**src/rtl/usb_tx_arbiter.sv**
```systemverilog
// usb_tx_arbiter
//   Round-robin arbiter that merges N_CH producer streams onto one 32-bit
//   TX stream. Each granted segment is framed as header, data, trailer so
//   the host can demultiplex channels and detect split or lost segments.
//
// Ports
//   clk        system clock (also the USB controller tx clock)
//   rstn       synchronous active-low reset
//   in_valid   per-channel word valid
//   in_ready   per-channel word accept (combinational)
//   in_data    channel c on bits [32c+31:32c]
//   in_last    per-channel end-of-packet marker
//   out_valid  word valid towards the controller
//   out_ready  controller accept
//   out_data   registered output word
//   grant      one-hot owner of the stream, 0 while idle
//
// state  | meaning
// -------+------------------------------------------------------------
// IDLE   | no owner; pick next requester round-robin, emit header
// DATA   | forward words of the granted channel
// TRL    | segment closed; load trailer once the output register frees
// WAIT   | trailer pending; on accept bump seq/cont and release grant

module usb_tx_arbiter #(
  parameter int N_CH      = 4,
  parameter int MAX_BURST = 256
) (
  input  logic                 clk,
  input  logic                 rstn,
  input  logic [N_CH-1:0]      in_valid,
  output logic [N_CH-1:0]      in_ready,
  input  logic [32*N_CH-1:0]   in_data,
  input  logic [N_CH-1:0]      in_last,
  output logic                 out_valid,
  input  logic                 out_ready,
  output logic [31:0]          out_data,
  output logic [N_CH-1:0]      grant
);

  localparam int          IDX_W      = (N_CH > 1) ? $clog2(N_CH) : 1;
  localparam logic [15:0] BURST_LAST = 16'(MAX_BURST);

  typedef enum logic [1:0] {
    S_IDLE = 2'd0,
    S_DATA = 2'd1,
    S_TRL  = 2'd2,
    S_WAIT = 2'd3
  } state_t;

  state_t state, state_d;

  // last_grant doubles as the active channel index while a segment runs
  logic [IDX_W-1:0] last_grant;
  logic [15:0]      cnt;
  logic             end_last;
  logic [7:0]       seq [N_CH];
  logic [N_CH-1:0]  cont;

  logic             req_any;
  logic [IDX_W-1:0] pick;
  logic [IDX_W-1:0] idx;
  logic [3:0]       pick4;
  logic [3:0]       g4;
  logic             out_free;
  logic             in_xfer;
  logic             seg_end;
  logic [31:0]      cur_data;
  logic [31:0]      hdr_word;
  logic [31:0]      trl_word;

  // Scan starts one past the previous owner so every requester gets a turn.
  always_comb begin
    req_any = 1'b0;
    pick    = last_grant;
    idx     = '0;
    for (int i = 1; i <= N_CH; i++) begin
      idx = IDX_W'((int'(last_grant) + i) % N_CH);
      if (!req_any && in_valid[idx]) begin
        req_any = 1'b1;
        pick    = idx;
      end
    end
  end

  always_comb begin
    pick4                = '0;
    pick4[IDX_W-1:0]     = pick;
    g4                   = '0;
    g4[IDX_W-1:0]        = last_grant;
  end

  assign out_free = !out_valid || out_ready;
  assign in_xfer  = (state == S_DATA) && in_valid[last_grant] && out_free;
  assign seg_end  = in_last[last_grant] || ((cnt + 16'd1) == BURST_LAST);
  assign cur_data = in_data[{last_grant, 5'b00000} +: 32];
  assign hdr_word = {8'hA5, pick4, cont[pick], 3'b000, seq[pick], 8'h00};
  assign trl_word = {8'h5A, g4, end_last, 3'b000, cnt};

  always_ff @(posedge clk) begin
    if (!rstn) begin
      state <= S_IDLE;
    end else begin
      state <= state_d;
    end
  end

  always_comb begin
    state_d = state;
    case (state)
      S_IDLE: if (req_any)            state_d = S_DATA;
      S_DATA: if (in_xfer && seg_end) state_d = S_TRL;
      S_TRL:  if (out_free)           state_d = S_WAIT;
      S_WAIT: if (out_ready)          state_d = S_IDLE;
      default:                        state_d = S_IDLE;
    endcase
  end

  // Ready follows the output register so backpressure reaches the producer
  // in the same cycle.
  always_comb begin
    in_ready = '0;
    if (state == S_DATA) begin
      in_ready[last_grant] = out_free;
    end
  end

  always_ff @(posedge clk) begin
    if (!rstn) begin
      out_valid  <= 1'b0;
      out_data   <= '0;
      grant      <= '0;
      last_grant <= IDX_W'(N_CH - 1);
      cnt        <= '0;
      end_last   <= 1'b0;
      cont       <= '0;
      for (int i = 0; i < N_CH; i++) begin
        seq[i] <= '0;
      end
    end else begin
      case (state)
        S_IDLE: begin
          if (req_any) begin
            out_data   <= hdr_word;
            out_valid  <= 1'b1;
            cnt        <= '0;
            last_grant <= pick;
            grant      <= N_CH'(1) << pick;
          end
        end
        S_DATA: begin
          if (in_xfer) begin
            out_data  <= cur_data;
            out_valid <= 1'b1;
            cnt       <= cnt + 16'd1;
            if (seg_end) begin
              end_last <= in_last[last_grant];
            end
          end else if (out_ready) begin
            out_valid <= 1'b0;
          end
        end
        S_TRL: begin
          if (out_free) begin
            out_data  <= trl_word;
            out_valid <= 1'b1;
          end
        end
        S_WAIT: begin
          if (out_ready) begin
            out_valid        <= 1'b0;
            grant            <= '0;
            seq[last_grant]  <= seq[last_grant] + 8'd1;
            cont[last_grant] <= !end_last;
          end
        end
        default: begin
          out_valid <= 1'b0;
        end
      endcase
    end
  end

endmodule

```
**config.mk**
```make
export PLATFORM = asap7
export DESIGN_NAME = usb_tx_arbiter
export DESIGN_NICKNAME = d
export VERILOG_FILES = /design/src/rtl/usb_tx_arbiter.sv
export SDC_FILE = /design/constraint.sdc
export NUM_CORES = 1
export LEC_CHECK = 0
export BUFFER_PORTS_ARGS = -buffer_cell BUFx2_ASAP7_75t_R
export CAP_MARGIN = 20
export CORE_MARGIN = 1
export CORE_UTILIZATION = 60
export CORNER = TC
export DETAILED_ROUTE_END_ITERATION = 10
export PLACE_DENSITY = 0.95
export SLEW_MARGIN = 10
export SYNTH_ARGS = -nofsm -noshare
export SYNTH_HDL_FRONTEND = slang
export SYNTH_SLANG_ARGS = --single-unit
```
**constraint.sdc**
```tcl
# times in ps, capacitances in fF
create_clock -name clk -period 490 [get_ports clk]
set_input_delay 98 -clock clk [delete_from_list [all_inputs] [get_ports clk]]
set_output_delay 98 -clock clk [all_outputs]
set_load 2 [all_outputs]
```
==> results.sh, run 1 <==
export IMPL_run_status="finished, final reports clean"
export IMPL_synth_async_sr_flop_share_pct=0
export IMPL_max_slew_violation_total_from_the_final_report=0
export IMPL_cts_max_path_buffers=2
export IMPL_chipHeight_um=14.60
export IMPL_port_buffer_count=179
export IMPL_critPathMaxFanout=118
export IMPL_hold_viol_final=0
export IMPL_route_detailed_vias_per_inst=7.698
export IMPL_synth_simple_gate_area_share_pct=25.23
export IMPL_p_leak_nw=92.32
export IMPL_compound_gate_fraction_of_synth_area_pct=31.74
export IMPL_yosysTopAreaCell="DFFHQNx1_ASAP7_75t_R"
export IMPL_clk_root_buffer_cell="BUFx4_ASAP7_75t_R"
export IMPL_start_util_pct=61.18
export IMPL_worst_slew_margin_rel_pct=10.30
export IMPL_fin_nets=1088
export IMPL_cts_htree_levels=3
export IMPL_via_count_of_the_first_global_routing_pass=7281
export IMPL_final_setup_tns_ps=0
export IMPL_synth_largest_type_area_fraction_pct=29.41
export IMPL_synth_common_cells="135 x INVx1_ASAP7_75t_R, 96 x DFFHQNx1_ASAP7_75t_R, 93 x OA211x2_ASAP7_75t_R"
export IMPL_synth_area_top_cells="DFFHQNx1_ASAP7_75t_R 29%, OA211x2_ASAP7_75t_R 11%, NAND2x1_ASAP7_75t_R 7.6%"
export IMPL_gp_congestion=0.5782
export IMPL_dpl_hpwl_um=1750
export IMPL_pin_count_of_the_biggest_net_entering_global_routing=119
export IMPL_power_per_cell_area_nw_per_um2=6716
export IMPL_antenna_cells=0
export IMPL_max_vdd_ir_drop_v=0.002175
export IMPL_detailedRoute_firstPassIterationCount=4
export IMPL_post_synth_top_count_cell="INVx1_ASAP7_75t_R"
export IMPL_yosysWarningCount=1
export IMPL_setup_worst_path_end_class="output pin"
export IMPL_post_synth_fa_ha_maj_area_fraction_pct=0
export IMPL_placement_rows=46
export IMPL_dominantRegCellSynth="DFFHQNx1_ASAP7_75t_R"
export IMPL_fillerInstances=773
export IMPL_drt_drc_violations_left=0
export IMPL_grt_util_all_layers_pct=12.87
export IMPL_report_power_total_mw=0.7333
export IMPL_synth_comb_area_leader="compound AO/OA/AOI/OAI gates"
export IMPL_clk_insertion_delay_late_ps=69
export IMPL_max_clock_freq_ghz=2.329
export IMPL_ys_seq_area_share_pct=29.41
export IMPL_areaGrowthSynthToFinish_pct=14.70
export IMPL_synthesis_nets=948
export IMPL_postSynthAreaPerCell_um2=0.1177
export IMPL_clk_pin_slew_worst_paths_ps=29
export IMPL_unique_cell_type_count_in_the_yosys_netlist=40
export IMPL_die_area_um2=213.0
export IMPL_synth_xor_area_share_pct=1.853
export IMPL_grt_setup_unrepaired="false"
export IMPL_postSynthCellCount=809
export IMPL_finalWirelength_um=2308
export IMPL_finalSetupViolCount=0
export IMPL_reg2reg_setup_slack_ps=78
export IMPL_final_setup_skew_ps=5.573
export IMPL_drive_gt1_share_pct=41.19
export IMPL_avgRoutedWirePerCell_um=2.207
export IMPL_timing_setup_critical_path_class="flop to output pin"
export IMPL_clkSinkCount=96
export IMPL_worst_endpoint_arrival_ps=331
export IMPL_drt_first_iter_violations=243
export IMPL_worstHoldPathType="flop to flop"
export IMPL_worstSetupStartpointType="flop"
export IMPL_global_route_wire_length_before_repair_um=3523
export IMPL_design_portCount=180
export IMPL_num_vias=8052
export IMPL_numCtsBuffers=9
export IMPL_worst_pin_slew_ps=287.0
export IMPL_cts_hold_buf=0
export IMPL_min_period_over_period_pct=87.63
export IMPL_antenna_left=0
export IMPL_finalCriticalPeriod_ps=429.4
export IMPL_netlist_area_um2=95.19
export IMPL_post_cts_resized_instances=0
export IMPL_max_cap_violations=0
export IMPL_chipWidth_um=14.60
export IMPL_post_cts_setup_buffer_count=0
export IMPL_globalRoute_totalOverflow=0
export IMPL_tritoncts_clock_tree="done"
export IMPL_critical_path_required_ps=392
export IMPL_core_region_area_um2=155.6
export IMPL_synth_seq_cells=96
registers in the layout, indices dropped and copies added, names as in the netlist, named ones only:
register and cells:
seq 32, cnt 16, out_data 32, end_last 1, out_valid 1, cont 4
grant 4, state 2, last_grant 2
stage by stage:
stage	hold WS (ps)	worst slack [ps]	utilization [%]	instance area (µm²)	instances
after floorplan	50.22	165.9	-	95.19	809
after global placement	51.77	85.98	68.65	106.8	1030
after detailed placement	51.81	82.38	68.65	106.8	1030
after CTS	51.86	45.20	70.17	109.2	1046
after global routing	53.32	44.93	70.17	109.2	1046
final	51.78	60.59	70.17	109.2	1046
metal layers:
metal / track usage (%) / routed length, µm / up-vias
M1: - / - / 3094
M2: 27.66 / 730 / 4101
M3: 26.00 / 1110 / 692
M4: 3.982 / 294 / 165
M5: 5.047 / 172 / 0
M6: 0 / 0 / 0
M7: 0 / 0 / -
critical path, stage by stage, from the launching register on:
cell	delay [ps]
DFFHQNx3_ASAP7_75t_R	82
BUFx6f_ASAP7_75t_R	55
NOR2x1_ASAP7_75t_R	53
AND2x2_ASAP7_75t_R	34
BUFx2_ASAP7_75t_R	22
path summary, 6_finish.rpt:
kind	startpoint	endpoint	cells after the start
worst min-delay path	cont[0]	cont[0]	1
worst max-delay path	last_grant[1]	in_ready[3]	4
worst min register to register	cont[0]	cont[0]	1
worst max register to register	last_grant[1]	out_data[11]	7
cell type report:
type                       instances  area [µm²]  area share, %
multi-input combinational        515       55.99          51.28
inverter                         137       6.051          5.541
clock inverter                     3      0.5395         0.4941
tap                               92       2.683          2.457
timing repair buffer             190       14.07          12.89
sequential                        96       28.02          25.66
clock buffer                      13       1.837          1.682
power breakdown:
part | switching [mW] | internal [mW] | total, mW
registers | 0.0170 | 0.260 | 0.278
logic | 0.155 | 0.140 | 0.296
clock network | 0.0833 | 0.0767 | 0.160
total | 0.256 | 0.478 | 0.733
cell usage in the layout, fill, tap and decap left out, types with 2 or more instances in the layout:
cell,n
AND5x1_ASAP7_75t_R,3
NAND3x1_ASAP7_75t_R,2
OAI22x1_ASAP7_75t_R,33
OA21x2_ASAP7_75t_R,11
OA31x2_ASAP7_75t_R,5
BUFx3_ASAP7_75t_R,10
AND2x2_ASAP7_75t_R,37
AND3x1_ASAP7_75t_R,31
AND4x1_ASAP7_75t_R,15
OAI21x1_ASAP7_75t_R,9
AOI21x1_ASAP7_75t_R,9
AO211x2_ASAP7_75t_R,2
AO221x1_ASAP7_75t_R,5
AO32x1_ASAP7_75t_R,6
NOR2x1_ASAP7_75t_R,19
BUFx4_ASAP7_75t_R,9
OR2x2_ASAP7_75t_R,19
AO22x1_ASAP7_75t_R,5
BUFx2_ASAP7_75t_R,180
OR5x1_ASAP7_75t_R,6
AO21x1_ASAP7_75t_R,38
AOI221x1_ASAP7_75t_R,9
NAND2x1_ASAP7_75t_R,83
OR3x1_ASAP7_75t_R,35
AOI211x1_ASAP7_75t_R,12
OA211x2_ASAP7_75t_R,93
OR4x1_ASAP7_75t_R,11
BUFx10_ASAP7_75t_R,2
XNOR2x2_ASAP7_75t_R,10
INVx1_ASAP7_75t_R,135
DFFHQNx1_ASAP7_75t_R,95
kinds of logic (layout without fill, tap and decap cells):
group	count (synthesis)	after routing
simple gates	264	264
compound gates	240	240
buf+inv	198	343
flops	96	96
xor+xnor	11	11
Power figures use the tool's default switching activity.
==> inputs of run 2 (changes only) <==
CORE_ASPECT_RATIO = 0.7   (was not set)
CORE_UTILIZATION = 30   (was 60)
CTS_BUF_LIST = BUFx8_ASAP7_75t_R BUFx16f_ASAP7_75t_R   (was not set)
PLACE_DENSITY = 0.61   (was 0.95)
==> results.sh, run 2 (synthesized netlist as in run 1, its figures left out) <==
export IMPL_fin_nets=1091
export IMPL_worst_pin_slew_ps=232.2
export IMPL_tritoncts_clock_tree="done"
export IMPL_port_buffer_count=179
export IMPL_via_count_of_the_first_global_routing_pass=7301
export IMPL_post_cts_setup_buffer_count=0
export IMPL_max_vdd_ir_drop_v=0.002816
export IMPL_reg2reg_depth=7
export IMPL_drt_drc_violations_left=0
export IMPL_clk_root_buffer_cell="BUFx8_ASAP7_75t_R"
export IMPL_final_setup_skew_ps=5.286
export IMPL_antenna_cells=0
export IMPL_detailedRoute_firstPassIterationCount=4
export IMPL_cts_max_path_buffers=2
export IMPL_worst_path_largest_cell_delay_ps=92
export IMPL_drive_gt1_share_pct=41.38
export IMPL_start_util_pct=30.77
export IMPL_globalRoute_totalOverflow=0
export IMPL_gp_congestion=0.5854
export IMPL_clkSinkCount=96
export IMPL_design_portCount=180
export IMPL_combined_buffer_and_inverter_count_along_the_critical_path=3
export IMPL_timing_setup_critical_path_class="flop to output pin"
export IMPL_chipWidth_um=23.29
export IMPL_setup_worst_path_end_class="output pin"
export IMPL_max_clock_freq_ghz=2.423
export IMPL_worstHoldPathType="flop to flop"
export IMPL_final_setup_tns_ps=0
export IMPL_number_of_stages_on_the_worst_setup_path=5
export IMPL_timing_critical_path_max_delay_family="buffers and inverters"
export IMPL_drt_first_iter_violations=272
export IMPL_post_cts_resized_instances=0
export IMPL_die_area_um2=393.7
export IMPL_avgRoutedWirePerCell_um=2.461
export IMPL_pin_count_of_the_biggest_net_entering_global_routing=99
export IMPL_global_route_wire_length_before_repair_um=3943
export IMPL_grt_util_all_layers_pct=7.992
export IMPL_dpl_hpwl_um=2056
export IMPL_numCtsBuffers=9
export IMPL_antenna_left=0
export IMPL_num_vias=7970
export IMPL_core_region_area_um2=309.4
export IMPL_cts_hold_buf=0
export IMPL_cell_breakdown_of_the_critical_path="INVx1 > BUFx3 > AND2x2 > AND2x2 > BUFx2"
export IMPL_timing_critical_path_mode_cell="AND2x2_ASAP7_75t_R"
export IMPL_worstSetupStartpointType="flop"
export IMPL_post_route_design_area_um2=110.9
export IMPL_cpMaxStageDelayCell="DFFHQNx1_ASAP7_75t_R"
export IMPL_route_detailed_vias_per_inst=7.484
export IMPL_power_per_cell_area_nw_per_um2=6864
export IMPL_areaGrowthSynthToFinish_pct=16.53
export IMPL_most_common_layout_cells="179 x BUFx2_ASAP7_75t_R, 135 x INVx1_ASAP7_75t_R, 95 x DFFHQNx1_ASAP7_75t_R"
export IMPL_fillerInstances=1493
export IMPL_layout_top_registers="out_data x32, seq x32, cnt x16"
export IMPL_clk_pin_slew_worst_paths_ps=23
export IMPL_worst_endpoint_arrival_ps=315
export IMPL_placement_rows=54
export IMPL_final_seq_area_um2=28.02
export IMPL_utilization_pct=35.85
export IMPL_critPathMaxFanout=35
export IMPL_hold_viol_final=0
export IMPL_finalSetupViolCount=0
export IMPL_area_taken_by_multi_input_logic_gates_um2=55.99
export IMPL_chipHeight_um=16.90
export IMPL_worst_slew_margin_rel_pct=27.43
export IMPL_detailed_place_area_um2=107.6
export IMPL_cts_htree_levels=3
export IMPL_hold_path_cells=1
export IMPL_layout_commonest_cell="BUFx2_ASAP7_75t_R"
export IMPL_clk_insertion_delay_late_ps=59
export IMPL_finalWirelength_um=2621
export IMPL_max_cap_violations=0
export IMPL_finalCriticalPeriod_ps=412.8
export IMPL_reg2reg_setup_slack_ps=96
export IMPL_p_leak_nw=93.47
export IMPL_grt_setup_unrepaired="false"
export IMPL_max_slew_violation_total_from_the_final_report=0
export IMPL_min_period_over_period_pct=84.24
export IMPL_critical_path_required_ps=392
export IMPL_run_status="finished, final reports clean"
[run 2: cell count changes in the layout (fill, tap and decap cells not counted), sizes merged]
cell     delta
CKINVDC     +3
BUF         -1
INV         +1
[run 2: worst register-to-register path: stages, from the launching register on]
cell and delay, ps:
DFFHQNx1_ASAP7_75t_R 83, INVx1_ASAP7_75t_R 49, OA21x2_ASAP7_75t_R 38, AO32x1_ASAP7_75t_R 73, BUFx3_ASAP7_75t_R 54, AND4x1_ASAP7_75t_R 38
XNOR2x2_ASAP7_75t_R 36, AND2x2_ASAP7_75t_R 19
[run 2: stage by stage]
stage               worst slack, ps  cells  power (mW)  hold slack (ps)
floorplan                     165.9    809      0.5312            50.22
global placement              73.73   1049      0.5881            51.59
detailed placement            69.85   1049      0.5891            51.76
CTS                           67.69   1065      0.7620            52.33
global route                  62.88   1065      0.7855            52.76
finish                        77.23   1065      0.7613            52.14
[run 2: final timing paths]
kind	startpoint	to
worst max register to register	state[1]	cnt[6]
worst max-delay path	last_grant[0]	in_ready[1]
worst min register to register	cont[0]	cont[0]
worst min-delay path	cont[0]	cont[0]
[run 2: final cells by class]
class	instances	area share, %
clock buffer	9	1.420
clock inverter	7	1.577
tap	108	2.839
sequential	96	25.26
multi-input combinational	515	50.47
timing repair buffer	193	12.97
inverter	137	5.455
[run 2: report_power, final]
part	internal [mW]	switching [mW]
logic	0.142	0.161
clock network	0.0763	0.104
registers	0.261	0.0173
[run 2: per-layer routing]
metal  routed length (µm)  vias up  GRT usage (%)
M5                     79        2          1.383
M2                   1108     4188          20.20
M7                      0        -              0
M6                      0        0              0
M1                      -     3100              -
M4                    409       99          5.237
M3                   1022      581          12.75
==> inputs of run 3 (changes only) <==
clock period = 400 ps   (was 490 ps; I/O delays follow)
==> results.sh, run 3 (synthesized netlist as in run 1, its figures left out) <==
export IMPL_run_status="complete, but fails checks"
export IMPL_failed_checks="setup timing"
export IMPL_gp_congestion=0.5962
export IMPL_min_period_over_period_pct=100.5
export IMPL_clk_pin_slew_worst_paths_ps=23
export IMPL_finalWirelength_um=2638
export IMPL_worstHoldPathType="flop to flop"
export IMPL_layout_top_registers="out_data x32, seq x32, cnt x16"
export IMPL_worst_endpoint_arrival_ps=454
export IMPL_avgRoutedWirePerCell_um=2.452
export IMPL_global_route_wire_length_before_repair_um=3870
export IMPL_pin_count_of_the_biggest_net_entering_global_routing=118
export IMPL_post_cts_resized_instances=0
export IMPL_finalWorstSetupSlack_ps=-1.901
export IMPL_port_buffer_count=179
export IMPL_clk_root_buffer_cell="BUFx8_ASAP7_75t_R"
export IMPL_p_leak_nw=94.98
export IMPL_worstSetupStartpointType="flop"
export IMPL_hold_viol_final=0
export IMPL_placement_rows=54
export IMPL_max_clock_freq_ghz=2.488
export IMPL_clock_power_share_pct=23.2
export IMPL_detailedRoute_firstPassIterationCount=4
export IMPL_power_switching_mw=0.3450
export IMPL_critical_path_required_ps=452
export IMPL_pre_cts_slack_ps=20.96
export IMPL_seq_power_share_pct=35.8
export IMPL_max_cap_violations=0
export IMPL_worst_slew_margin_rel_pct=14.78
export IMPL_drive_gt1_share_pct=42.05
export IMPL_cts_hold_buf=0
export IMPL_clk_insertion_delay_late_ps=61
export IMPL_cts_htree_levels=3
export IMPL_die_area_um2=393.7
export IMPL_power_switching_share_pct=36.82
export IMPL_antenna_left=0
export IMPL_tritoncts_clock_tree="done"
export IMPL_finalCriticalPeriod_ps=401.9
export IMPL_worst_pin_slew_ps=272.7
export IMPL_utilization_pct=36.17
export IMPL_chipHeight_um=16.90
export IMPL_areaGrowthSynthToFinish_pct=17.57
export IMPL_antenna_cells=0
export IMPL_setup_worst_path_end_class="flop"
export IMPL_max_slew_violation_total_from_the_final_report=0
export IMPL_numCtsBuffers=9
export IMPL_most_common_layout_cells="179 x BUFx2_ASAP7_75t_R, 135 x INVx1_ASAP7_75t_R, 95 x DFFHQNx1_ASAP7_75t_R"
export IMPL_final_setup_skew_ps=6.873
export IMPL_post_cts_setup_buffer_count=0
export IMPL_critPathMaxFanout=117
export IMPL_finalSetupViolCount=1
export IMPL_clkSinkCount=96
export IMPL_via_count_of_the_first_global_routing_pass=7111
export IMPL_share_comb_of_total_power_pct=41.0
export IMPL_timing_setup_critical_path_class="flop to flop"
export IMPL_route_detailed_vias_per_inst=7.541
export IMPL_cts_max_path_buffers=2
export IMPL_power_per_cell_area_nw_per_um2=8373
export IMPL_drt_drc_violations_left=0
export IMPL_dpl_hpwl_um=2067
export IMPL_grt_util_all_layers_pct=7.921
export IMPL_grt_setup_unrepaired="false"
export IMPL_p_int_mw=0.5920
export IMPL_fin_nets=1102
export IMPL_num_vias=8114
export IMPL_start_util_pct=30.77
export IMPL_drt_first_iter_violations=218
export IMPL_chipWidth_um=23.29
export IMPL_max_vdd_ir_drop_v=0.002799
export IMPL_design_portCount=180
export IMPL_core_region_area_um2=309.4
export IMPL_layout_commonest_cell="BUFx2_ASAP7_75t_R"
export IMPL_globalRoute_totalOverflow=0
==> run 3: cell type report <==
type	instances	area [µm²]
clock buffer	9	1.575
clock inverter	7	1.662
fill	1525	197.5
inverter	137	6.051
multi-input combinational	515	55.99
sequential	96	28.02
tap	108	3.149
timing repair buffer	204	15.47
==> run 3: power by group through the flow <==
stage                     clock network, mW  logic, mW  registers, mW
after floorplan                           0      0.308          0.343
after global placement                    0      0.380          0.348
after detailed placement                  0      0.382          0.347
after CTS                             0.220      0.382          0.336
after global routing                  0.230      0.401          0.337
final                                 0.217      0.384          0.336
==> run 3: routing by layer <==
layer / share of wire [%] / vias up / GRT usage (%) / routed length [µm]
M7: 0 / - / 0 / 0
M6: 0 / 0 / 0 / 0
M5: 3.0 / 2 / 1.487 / 79
M4: 17 / 98 / 5.604 / 437
M3: 39 / 581 / 12.35 / 1021
M2: 42 / 4311 / 19.87 / 1099
M1: - / 3122 / - / -
==> run 3: worst paths after layout <==
kind | start | endpoint | slack [ps] | cells after the start
worst max-delay path | last_grant[1] | out_data[21] | -2 | 7
worst min-delay path | seq[0][3] | seq[0][3] | 52 | 1
worst max register to register | last_grant[1] | out_data[21] | -2 | 7
worst min register to register | seq[0][3] | seq[0][3] | 52 | 1
==> run 3: worst max-delay path: stages (launching register included) <==
cell and delay, ps:
DFFHQNx3_ASAP7_75t_R 89, BUFx10_ASAP7_75t_R 43, AND2x2_ASAP7_75t_R 56, AO21x1_ASAP7_75t_R 23, OR2x2_ASAP7_75t_R 22, OA211x2_ASAP7_75t_R 37
OR4x1_ASAP7_75t_R 37, OA211x2_ASAP7_75t_R 35
==> run 3: stage by stage <==
stage / hold slack [ps] / cells / setup TNS [ps] / area, µm² / power (mW)
5_1_grt: 53.96 / 1076 / 0 / 111.9 / 0.9680
3_5_place_dp: 51.91 / 1060 / 0 / 108.7 / 0.7290
2_1_floorplan: 50.22 / 809 / 0 / 95.19 / 0.6507
3_3_place_gp: 51.85 / 1060 / 0 / 108.7 / 0.7279
4_1_cts: 52.12 / 1076 / 0 / 111.9 / 0.9378
6_report: 52.28 / 1076 / -1.901 / 111.9 / 0.9371
